**src/rtl/redirect_pkg.sv**
```systemverilog
// Shared definitions for the PC redirect arbiter.
//   kind_e  : redirect request class; numeric order equals priority, so a
//             plain >= compare decides whether one request outranks another.
//   state_e : arbiter state encodings.
//   MTVEC_MODE_* : mtvec[1:0] mode values.
package redirect_pkg;

  typedef enum logic [1:0] {
    KIND_NONE = 2'd0,
    KIND_JUMP = 2'd1,
    KIND_IRQ  = 2'd2,
    KIND_TRAP = 2'd3
  } kind_e;

  typedef enum logic [1:0] {
    STATE_BOOT = 2'd0,
    STATE_IDLE = 2'd1,
    STATE_WAIT = 2'd2
  } state_e;

  localparam logic [1:0] MTVEC_MODE_DIRECT   = 2'b00;
  localparam logic [1:0] MTVEC_MODE_VECTORED = 2'b01;

endpackage

```
**src/rtl/redirect_tgt_calc.sv**
```systemverilog
// Combinational redirect target computation.
// Optional feature macro: REDIRECT_VECTORED_EN (vectored interrupt offsets).
// Ports:
//   kind_i       request class selecting the target source
//   jump_addr_i  jump/branch target
//   mtvec_i      mtvec CSR: base [XLEN-1:2], mode [1:0]
//   irq_cause_i  interrupt cause, used for the vectored offset
//   tgt_o        selected target address
module redirect_tgt_calc
  import redirect_pkg::*;
#(
  parameter int unsigned C_XLEN    = 32,
  parameter int unsigned C_CAUSE_W = 5
) (
  input  kind_e               kind_i,
  input  logic [C_XLEN-1:0]   jump_addr_i,
  input  logic [C_XLEN-1:0]   mtvec_i,
  input  logic [C_CAUSE_W-1:0] irq_cause_i,
  output logic [C_XLEN-1:0]   tgt_o
);

  logic [C_XLEN-1:0] base;
  logic [C_XLEN-1:0] irq_tgt;

  assign base = {mtvec_i[C_XLEN-1:2], 2'b00};

`ifdef REDIRECT_VECTORED_EN
  logic [C_XLEN-1:0] vec_off;

  assign vec_off = C_XLEN'(irq_cause_i) << 2;
  // Only mode 01 is vectored; 1x modes fall back to direct.
  assign irq_tgt = (mtvec_i[1:0] == MTVEC_MODE_VECTORED) ? (base + vec_off) : base;
`else
  logic unused_vec;

  assign unused_vec = ^{irq_cause_i, mtvec_i[1:0]};
  assign irq_tgt    = base;
`endif

  always_comb begin
    tgt_o = jump_addr_i;
    case (kind_i)
      KIND_TRAP: tgt_o = base;
      KIND_IRQ:  tgt_o = irq_tgt;
      default:   tgt_o = jump_addr_i;
    endcase
  end

endmodule

```
**src/rtl/pc_redirect_arb.sv**
```systemverilog
// PC redirect arbiter: selects boot vector, trap, interrupt or jump onto the
// single PFU PC write port, holding one pending redirect while the PFU stalls.
// Optional feature macro: REDIRECT_VECTORED_EN (see redirect_tgt_calc).
// Ports:
//   clk_i, resetb_i (sync active-low), clk_en_i (global enable)
//   pfu_pc_ready_i / pfu_pc_wr_o / pfu_pc_o : PFU PC write port
//   exs_jump_i, exs_jump_addr_i             : jump request
//   exs_trap_i, exs_trap_cause_i            : synchronous exception
//   irq_i, irq_en_i, irq_cause_i            : external interrupt
//   csr_mtvec_i                             : trap vector base/mode
//   trap_taken_o, trap_irq_o, trap_cause_o  : trap acceptance to CSR unit
//   flush_o                                 : redirect accepted this cycle
//   busy_o                                  : redirect pending (BOOT/WAIT)
module pc_redirect_arb
  import redirect_pkg::*;
#(
  parameter int unsigned       C_XLEN         = 32,
  parameter int unsigned       C_CAUSE_W      = 5,
  parameter logic [C_XLEN-1:0] C_RESET_VECTOR = '0
) (
  input  logic                 clk_i,
  input  logic                 resetb_i,
  input  logic                 clk_en_i,
  input  logic                 pfu_pc_ready_i,
  output logic                 pfu_pc_wr_o,
  output logic [C_XLEN-1:0]    pfu_pc_o,
  input  logic                 exs_jump_i,
  input  logic [C_XLEN-1:0]    exs_jump_addr_i,
  input  logic                 exs_trap_i,
  input  logic [C_CAUSE_W-1:0] exs_trap_cause_i,
  input  logic                 irq_i,
  input  logic                 irq_en_i,
  input  logic [C_CAUSE_W-1:0] irq_cause_i,
  input  logic [C_XLEN-1:0]    csr_mtvec_i,
  output logic                 trap_taken_o,
  output logic                 trap_irq_o,
  output logic [C_CAUSE_W-1:0] trap_cause_o,
  output logic                 flush_o,
  output logic                 busy_o
);

  state_e            state_q, state_d;
  kind_e             pend_kind_q;
  logic [C_XLEN-1:0] pend_tgt_q;
  kind_e             req_kind;
  logic [C_XLEN-1:0] req_tgt;
  logic              active;
  logic              accept;
  logic              pend_ld;

  always_comb begin
    req_kind = KIND_NONE;
    if (exs_trap_i)            req_kind = KIND_TRAP;
    else if (irq_i && irq_en_i) req_kind = KIND_IRQ;
    else if (exs_jump_i)       req_kind = KIND_JUMP;
  end

  redirect_tgt_calc #(
    .C_XLEN    (C_XLEN),
    .C_CAUSE_W (C_CAUSE_W)
  ) u_tgt_calc (
    .kind_i      (req_kind),
    .jump_addr_i (exs_jump_addr_i),
    .mtvec_i     (csr_mtvec_i),
    .irq_cause_i (irq_cause_i),
    .tgt_o       (req_tgt)
  );

  // Strobes are gated by reset as well as enable, since reset is synchronous
  // and the state register may still hold a live state during the reset cycle.
  assign active = resetb_i & clk_en_i;

  always_comb begin
    state_d     = state_q;
    accept      = 1'b0;
    pend_ld     = 1'b0;
    pfu_pc_wr_o = 1'b0;
    pfu_pc_o    = pend_tgt_q;
    busy_o      = (state_q != STATE_IDLE);
    case (state_q)
      STATE_BOOT: begin
        pfu_pc_o = C_RESET_VECTOR;
        if (active && pfu_pc_ready_i) begin
          pfu_pc_wr_o = 1'b1;
          state_d     = STATE_IDLE;
        end
      end
      STATE_IDLE: begin
        pfu_pc_o = req_tgt;
        if (active && (req_kind != KIND_NONE)) begin
          accept = 1'b1;
          if (pfu_pc_ready_i) begin
            pfu_pc_wr_o = 1'b1;
          end else begin
            pend_ld = 1'b1;
            state_d = STATE_WAIT;
          end
        end
      end
      STATE_WAIT: begin
        // Equal-or-higher priority replaces the pending redirect; a
        // simultaneous ready writes the new target straight through.
        if (active && (req_kind != KIND_NONE) && (req_kind >= pend_kind_q)) begin
          accept   = 1'b1;
          pfu_pc_o = req_tgt;
          if (pfu_pc_ready_i) begin
            pfu_pc_wr_o = 1'b1;
            state_d     = STATE_IDLE;
          end else begin
            pend_ld = 1'b1;
          end
        end else if (active && pfu_pc_ready_i) begin
          pfu_pc_wr_o = 1'b1;
          state_d     = STATE_IDLE;
        end
      end
      default: state_d = STATE_BOOT;
    endcase
  end

  assign flush_o      = accept;
  assign trap_taken_o = accept && (req_kind >= KIND_IRQ);
  assign trap_irq_o   = accept && (req_kind == KIND_IRQ);

  always_comb begin
    trap_cause_o = '0;
    if (trap_taken_o) begin
      trap_cause_o = (req_kind == KIND_IRQ) ? irq_cause_i : exs_trap_cause_i;
    end
  end

  always_ff @(posedge clk_i) begin
    if (!resetb_i) begin
      state_q <= STATE_BOOT;
    end else if (clk_en_i) begin
      state_q <= state_d;
    end
  end

  always_ff @(posedge clk_i) begin
    if (pend_ld) begin
      pend_kind_q <= req_kind;
      pend_tgt_q  <= req_tgt;
    end
  end

endmodule
```
**config.mk**
```make
export PLATFORM = ihp-sg13g2
export DESIGN_NAME = pc_redirect_arb
export DESIGN_NICKNAME = d
export VERILOG_FILES = /design/src/rtl/redirect_pkg.sv /design/src/rtl/redirect_tgt_calc.sv /design/src/rtl/pc_redirect_arb.sv
export SDC_FILE = /design/constraint.sdc
export NUM_CORES = 1
export LEC_CHECK = 0
export BUFFER_PORTS_ARGS = -buffer_cell sg13g2_buf_2
export CAP_MARGIN = 20
export CORE_ASPECT_RATIO = 0.6
export CORE_UTILIZATION = 45
export CTS_CLUSTER_SIZE = 4
export DETAILED_ROUTE_END_ITERATION = 6
export GPL_TIMING_DRIVEN = 1
export HOLD_SLACK_MARGIN = 0.06
export PLACE_DENSITY = 0.71
export SLEW_MARGIN = 5
export SYNTH_ARGS = -nofsm -noshare
export SYNTH_HDL_FRONTEND = slang
export SYNTH_HIERARCHICAL = 1
export SYNTH_SLANG_ARGS = --single-unit
export TNS_END_PERCENT = 30
```
**constraint.sdc**
```tcl
create_clock -name clk_i -period 2 [get_ports clk_i]
set_clock_uncertainty 0.2 [all_clocks]
set_input_delay 0.5 -clock clk_i [delete_from_list [all_inputs] [get_ports clk_i]]
set_output_delay 0.5 -clock clk_i [all_outputs]
set_load 0.01 [all_outputs]
```
---- Yosys cells after proc, flatten, opt, wreduce, memory -nomap -nowiden ----
Cells that the tools add are included.
cells by class
  magnitude comparators ................... 2
  eq/ne operators ......................... 8
  muxes and demuxes ....................... 26
  bitwise logic cells ..................... 1
  reduce and logical (&&, ||, !) cells .... 10
operators by type and width
  cell                number
  $pmux 32 s3         1
  $mux 32             2
  $mux 2              7
  $mux 1              10
  $mux 5              2
  $eq 2x2->1 const B  3
  $logic_and 1x1->1   6
  $pmux 2 s3          1
  $ne 2x2->1 const B  2
  $pmux 1 s2          2
  $reduce_and 4->1    1
  $ne 3x3->1 const B  1
  $pmux 1 s3          1
  $eq 2x1->1 const B  1
  $ge 2x2->1          1
  $ge 2x2->1 const B  1
  $logic_not 2->1     1
  $ne 2x1->1 const B  1
  $reduce_bool 2->1   1
  $reduce_or 2->1     1
  $and 1x1->1         1
word-level totals
  register bits ........................... 36

---- Depth between registers and ports, before layout ----
  depth in word-level cells ............... 10
  gate-level depth with buffers ........... 7
  mapped depth without buffers ............ 5

---- Hierarchy ----
The synthesis kept the hierarchy.
by module, submodules not included
  module             instances  cells each  area an instance (µm²)
  pc_redirect_arb    1          200         3906.4
  redirect_tgt_calc  1          36          747.5

---- Worst setup path after synthesis ----
Ideal clock, no wire load.
  kind .................................... input-to-output
  start ................................... in irq_en_i
  end ..................................... out pfu_pc_o[0]
  arrival ................................. 1.284 ns
  data required time ...................... 1.300 ns
  setup slack ............................. 0.016 ns
  stages on the path ...................... 7
  buffers on the path ..................... 2
  cells stage by stage .................... a21oi_2 > a221oi_1 > nand2b_1 > and2_1 > buf_8 > buf_16 > a21o_1
between the ends
  cells in the longest elaborated chain, start to end .. 8
RTL lines
  what                                                                          RTL line                                         text
  start, declared                                                               pc_redirect_arb.sv:32                            input logic irq_en_i,
  $logic_and 1x1->1 (*)                                                         pc_redirect_arb.sv:54                            else if (irq_i && irq_en_i) req_kind = KIND_IRQ;
  $mux 2 (*)                                                                    pc_redirect_arb.sv:54
  $mux 2 (*)                                                                    pc_redirect_arb.sv:53                            if (exs_trap_i) req_kind = KIND_TRAP;
  $eq 2x2->1 / $reduce_bool 2->1 (equally long branches)                        redirect_tgt_calc.sv:42, pc_redirect_arb.sv:103
  $reduce_or 2->1 (no source line) / $logic_and 1x1->1 (equally long branches)  --
  $mux 32 / $logic_and 1x1->1 (equally long branches)                           redirect_tgt_calc.sv:42, pc_redirect_arb.sv:103
  $mux 32                                                                       pc_redirect_arb.sv:103                           if (active && (req_kind != KIND_NONE) && (req_kind >= pend_kind_q)) begin
  $pmux 32 s3 (*)                                                               pc_redirect_arb.sv:80                            case (state_q)
  end, declared                                                                 pc_redirect_arb.sv:26                            output logic [C_XLEN-1:0] pfu_pc_o,
Mark *: on every way between the ends. The rest lies on a longest branch, timed or not.

---- Final worst setup path ----
  start ................................... in irq_i
  end ..................................... out pfu_pc_o[19]
between the ends
  cells in the longest elaborated chain, start to end .. 8
RTL lines
  what                                                                          RTL line                                         text
  start, declared                                                               pc_redirect_arb.sv:31                            input logic irq_i,
  $logic_and 1x1->1 (*)                                                         pc_redirect_arb.sv:54
  $mux 2 (*)                                                                    pc_redirect_arb.sv:54
  $mux 2 (*)                                                                    pc_redirect_arb.sv:53
  $eq 2x2->1 / $reduce_bool 2->1 (equally long branches)                        redirect_tgt_calc.sv:42, pc_redirect_arb.sv:103
  $reduce_or 2->1 (no source line) / $logic_and 1x1->1 (equally long branches)  --
  $mux 32 / $logic_and 1x1->1 (equally long branches)                           redirect_tgt_calc.sv:42, pc_redirect_arb.sv:103
  $mux 32                                                                       pc_redirect_arb.sv:103
  $pmux 32 s3 (*)                                                               pc_redirect_arb.sv:80
Marked as above.

==> metrics.md <==
| Metric | Value |
|---|---|
| Crit path launch | `irq_i` |
| Post-route design area | `roughly 6600 sq um` |
| CTS clk-pin slew, worst paths | `approximately 0.040 ns` |
| Area of the multi-input gates | `2420 sq um` |
| Syn Inst Count | `~240` |
| First drt pass iteration count | `4` |
| Status | `finished with violations` |
| Metal4 Track Usage GR | `0.127%` |
| Critical Path Start Type | `input pin` |
| HPWL after DPL | `8630 um` |
| Vias | `about 2.3k` |
| Die X | `about 170 um` |
| Worst Slack Setup Final | `-0.215 ns` |
| Worst-Margin Slew | `0.185 ns` |
| Layout Area Growth over Synthesis | `41.2%` |
| Vias in the first global route | `between 2k and 2.5k` |
| Worst R2R Path Depth | `9` |
| Post-Syn Area | `approximately 4700 sq um` |
| Metal2 Use GR | `a little under a fifth` |
| GRT overflow | `0` |
| N_diodes | `0` |
| Worst path required time | `~1.3 ns` |
| Crit path largest cell delay | `roughly 0.2 ns` |
| Global route hottest layer | `Metal2` |
| Remaining DRCs | `0` |
| Worst Setup End Kind | `output port` |
| First DRT Iteration DRCs | `77` |
| Failing checks | `setup timing` |
| Vias per cell | `4.85` |
| IO Port Bufs | `~120` |
| Initial Utilization | `47.2%` |
| Most frequent cells in the layout | `buf_2 (129), mux2_1 (67), buf_1 (50)` |
| DR WL/cell | `~22 um` |
| Commonest non-fill, non-tap cell in the layout | `buf_2` |
| Die H | `approximately 110 um` |
| Antenna Nets Post-Route | `0` |
| Hold Vio Cnt, Final | `0` |
| Setup CP Type | `input pin to output port` |
| Max-Cap Viols | `0` |
| Worst path cell trace | `buf_16, nand3b_1, a221oi_1, buf_1, nand2b_1, and2_2, buf_8, a21o_1, buf_2` |
| Number of distinct library cells after synthesis | `23` |
| Register Area | `1760 sq um` |
| H-tree depth | `3` |
| Fillcell total | `497` |
| Total Routed Length | `about 10000 um` |
| Longest Clk Path Bufs | `2` |
| RR Endpoint | `pend_tgt_q[24]` |
| Share of post-route cells with drive strength above 1 | `34.9%` |
| Cell area after placement | `a little over 6000 sq um` |
| # rows | `20` |
| Area of the core | `slightly below 10000 sq um` |
| Worst-Skew Late Latency | `roughly 0.22 ns` |
| Well Taps | `0` |
| CP endpoint | `pfu_pc_o[19]` |
| Total Power | `around 2000 uW` |
| I/O pins | `about 120` |
| Hold Crit Class | `flop to flop` |
| Max-fanout violation count | `0` |
| Pleak | `0.255 uW` |
| Worst slew margin | `between 90% and 100%` |
| Yosys Warn Count | `4` |
| Part of the Yosys area used for sequential elements | `between 30 and 40%` |
| Root buf cell | `buf_4` |
| Reg2reg start | `pend_kind_q[1]` |
| RSZ-0062 raised after global routing | `yes` |
| PwrDens | `between 300 and 400 nW/um^2` |
| CP max FO | `8` |
| Metal3 global-route usage | `around an eighth` |
| Die area | `around 19000 sq um` |
| Setup Viol. Count Final | `32` |
| Fin crit period | `2.22 ns` |
| Post-synth top flop | `dfrbpq_1` |
| CTS sink cnt | `36` |
| CTS Buf Count | `9` |
| GPL Wtd Cong | `roughly 0.56` |
| FF-to-FF setup slack | `about 0.55 ns` |
| FMAX | `approximately 0.45 GHz` |
| Worst VDD drop | `0.00423 V` |
| Cells after DPL | `roughly 450` |
| Antenna violations before repair | `0` |
| Crit path DAT | `1.52 ns` |
| Fin nets | `about 550` |
| Slowest-stage cell, CP | `a221oi_1` |
| Final Max Slew Viols | `0` |
| TritonCTS clock tree | `done` |
| CTS Hold Bufs | `0` |
| Fin crit share | `111%` |
| Synthesized area per cell | `19.7 sq um` |
| Final Non-Filler Cells | `roughly 470` |
| Global-route wire length before repair | `roughly 16000 um` |
| Largest net degree at the start of global routing | `9` |
| Gr usage total | `~7.6%` |
| Synth Register Bits | `36` |
registers in the layout (all words and copies together), names as in the netlist:
| signal | cells |
|---|---|
| state_q | 2 |
| pend_kind_q | 2 |
| pend_tgt_q | 32 |
cell type report:
type	count	area share (%)
sequential	36	26.8
multi-input combinational	180	36.8
timing repair buffer	198	29.8
inverter	4	0.331
tie	36	3.97
clock buffer	9	1.99
clock inverter	4	0.331
through the flow:
step                      hold slack [ns]  util, %  setup TNS, ns  worst slack, ns
after floorplan                    0.0985        -              0           0.0162
after global placement              0.108     63.0          -5.55           -0.191
after detailed placement            0.109     63.0          -6.47           -0.227
after CTS                           0.121     66.5          -5.40           -0.185
after global routing                0.130     66.6          -9.23           -0.310
final                               0.118     66.6          -6.28           -0.215
critical path, delay by kind of cell:
| family | cells | cell delay (ns) |
|---|---|---|
| and+or+nand+nor | 3 | 0.32 |
| buffers and inverters | 4 | 0.38 |
| AOI/OAI and AO/OA | 2 | 0.31 |
power breakdown:
group / internal (uW) / switching (uW)
sequential: 1230 / 61.4
combinational: 277 / 135
clock: 171 / 170
kinds of logic after synthesis:
group | after synthesis | share of synthesized area, %
mux | 69 | 27.0
simple gates | 61 | 11.9
compound gates | 50 | 12.8
flops | 36 | 37.9
buf+inv | 19 | 10.2
other cells | 1 | 0.156
cell usage after synthesis, drive strengths merged (2+ instances only):
cell	count	area [sq um]
o21ai	4	36.3
a21o	35	445
nand2b	4	36.3
nor2b	39	354
buf	15	454
nor2	3	21.8
nand3b	2	25.4
dfrbpq	36	1760
a21oi	10	102
mux2	69	1260
inv	4	21.8
and2	8	72.6
nand2	2	14.5
routing by layer:
metal,vias to the layer above,wire length [um]
Metal3,21,4750
Metal1,1279,-
Metal2,966,5630
Metal4,0,100
Metal5,-,0
what timing repair did:
action	CTS	global route
pin swaps	26	3
setup buffers	6	0
resized for setup	14	3
endpoints found under the setup margin	32	37
worst min path at each step:
stage                         from        endpoint  slack (ns)  cells past startpoint
floorplan            pend_tgt_q[0]   pend_tgt_q[0]         0.1                      1
global placement    pend_tgt_q[12]  pend_tgt_q[12]        0.11                      1
detailed placement  pend_tgt_q[19]  pend_tgt_q[19]        0.11                      1
CTS                 pend_tgt_q[28]  pend_tgt_q[28]        0.12                      1
global route        pend_tgt_q[25]  pend_tgt_q[25]        0.13                      1
finish              pend_tgt_q[28]  pend_tgt_q[28]        0.12                      1
Power figures use the tool's default switching activity.
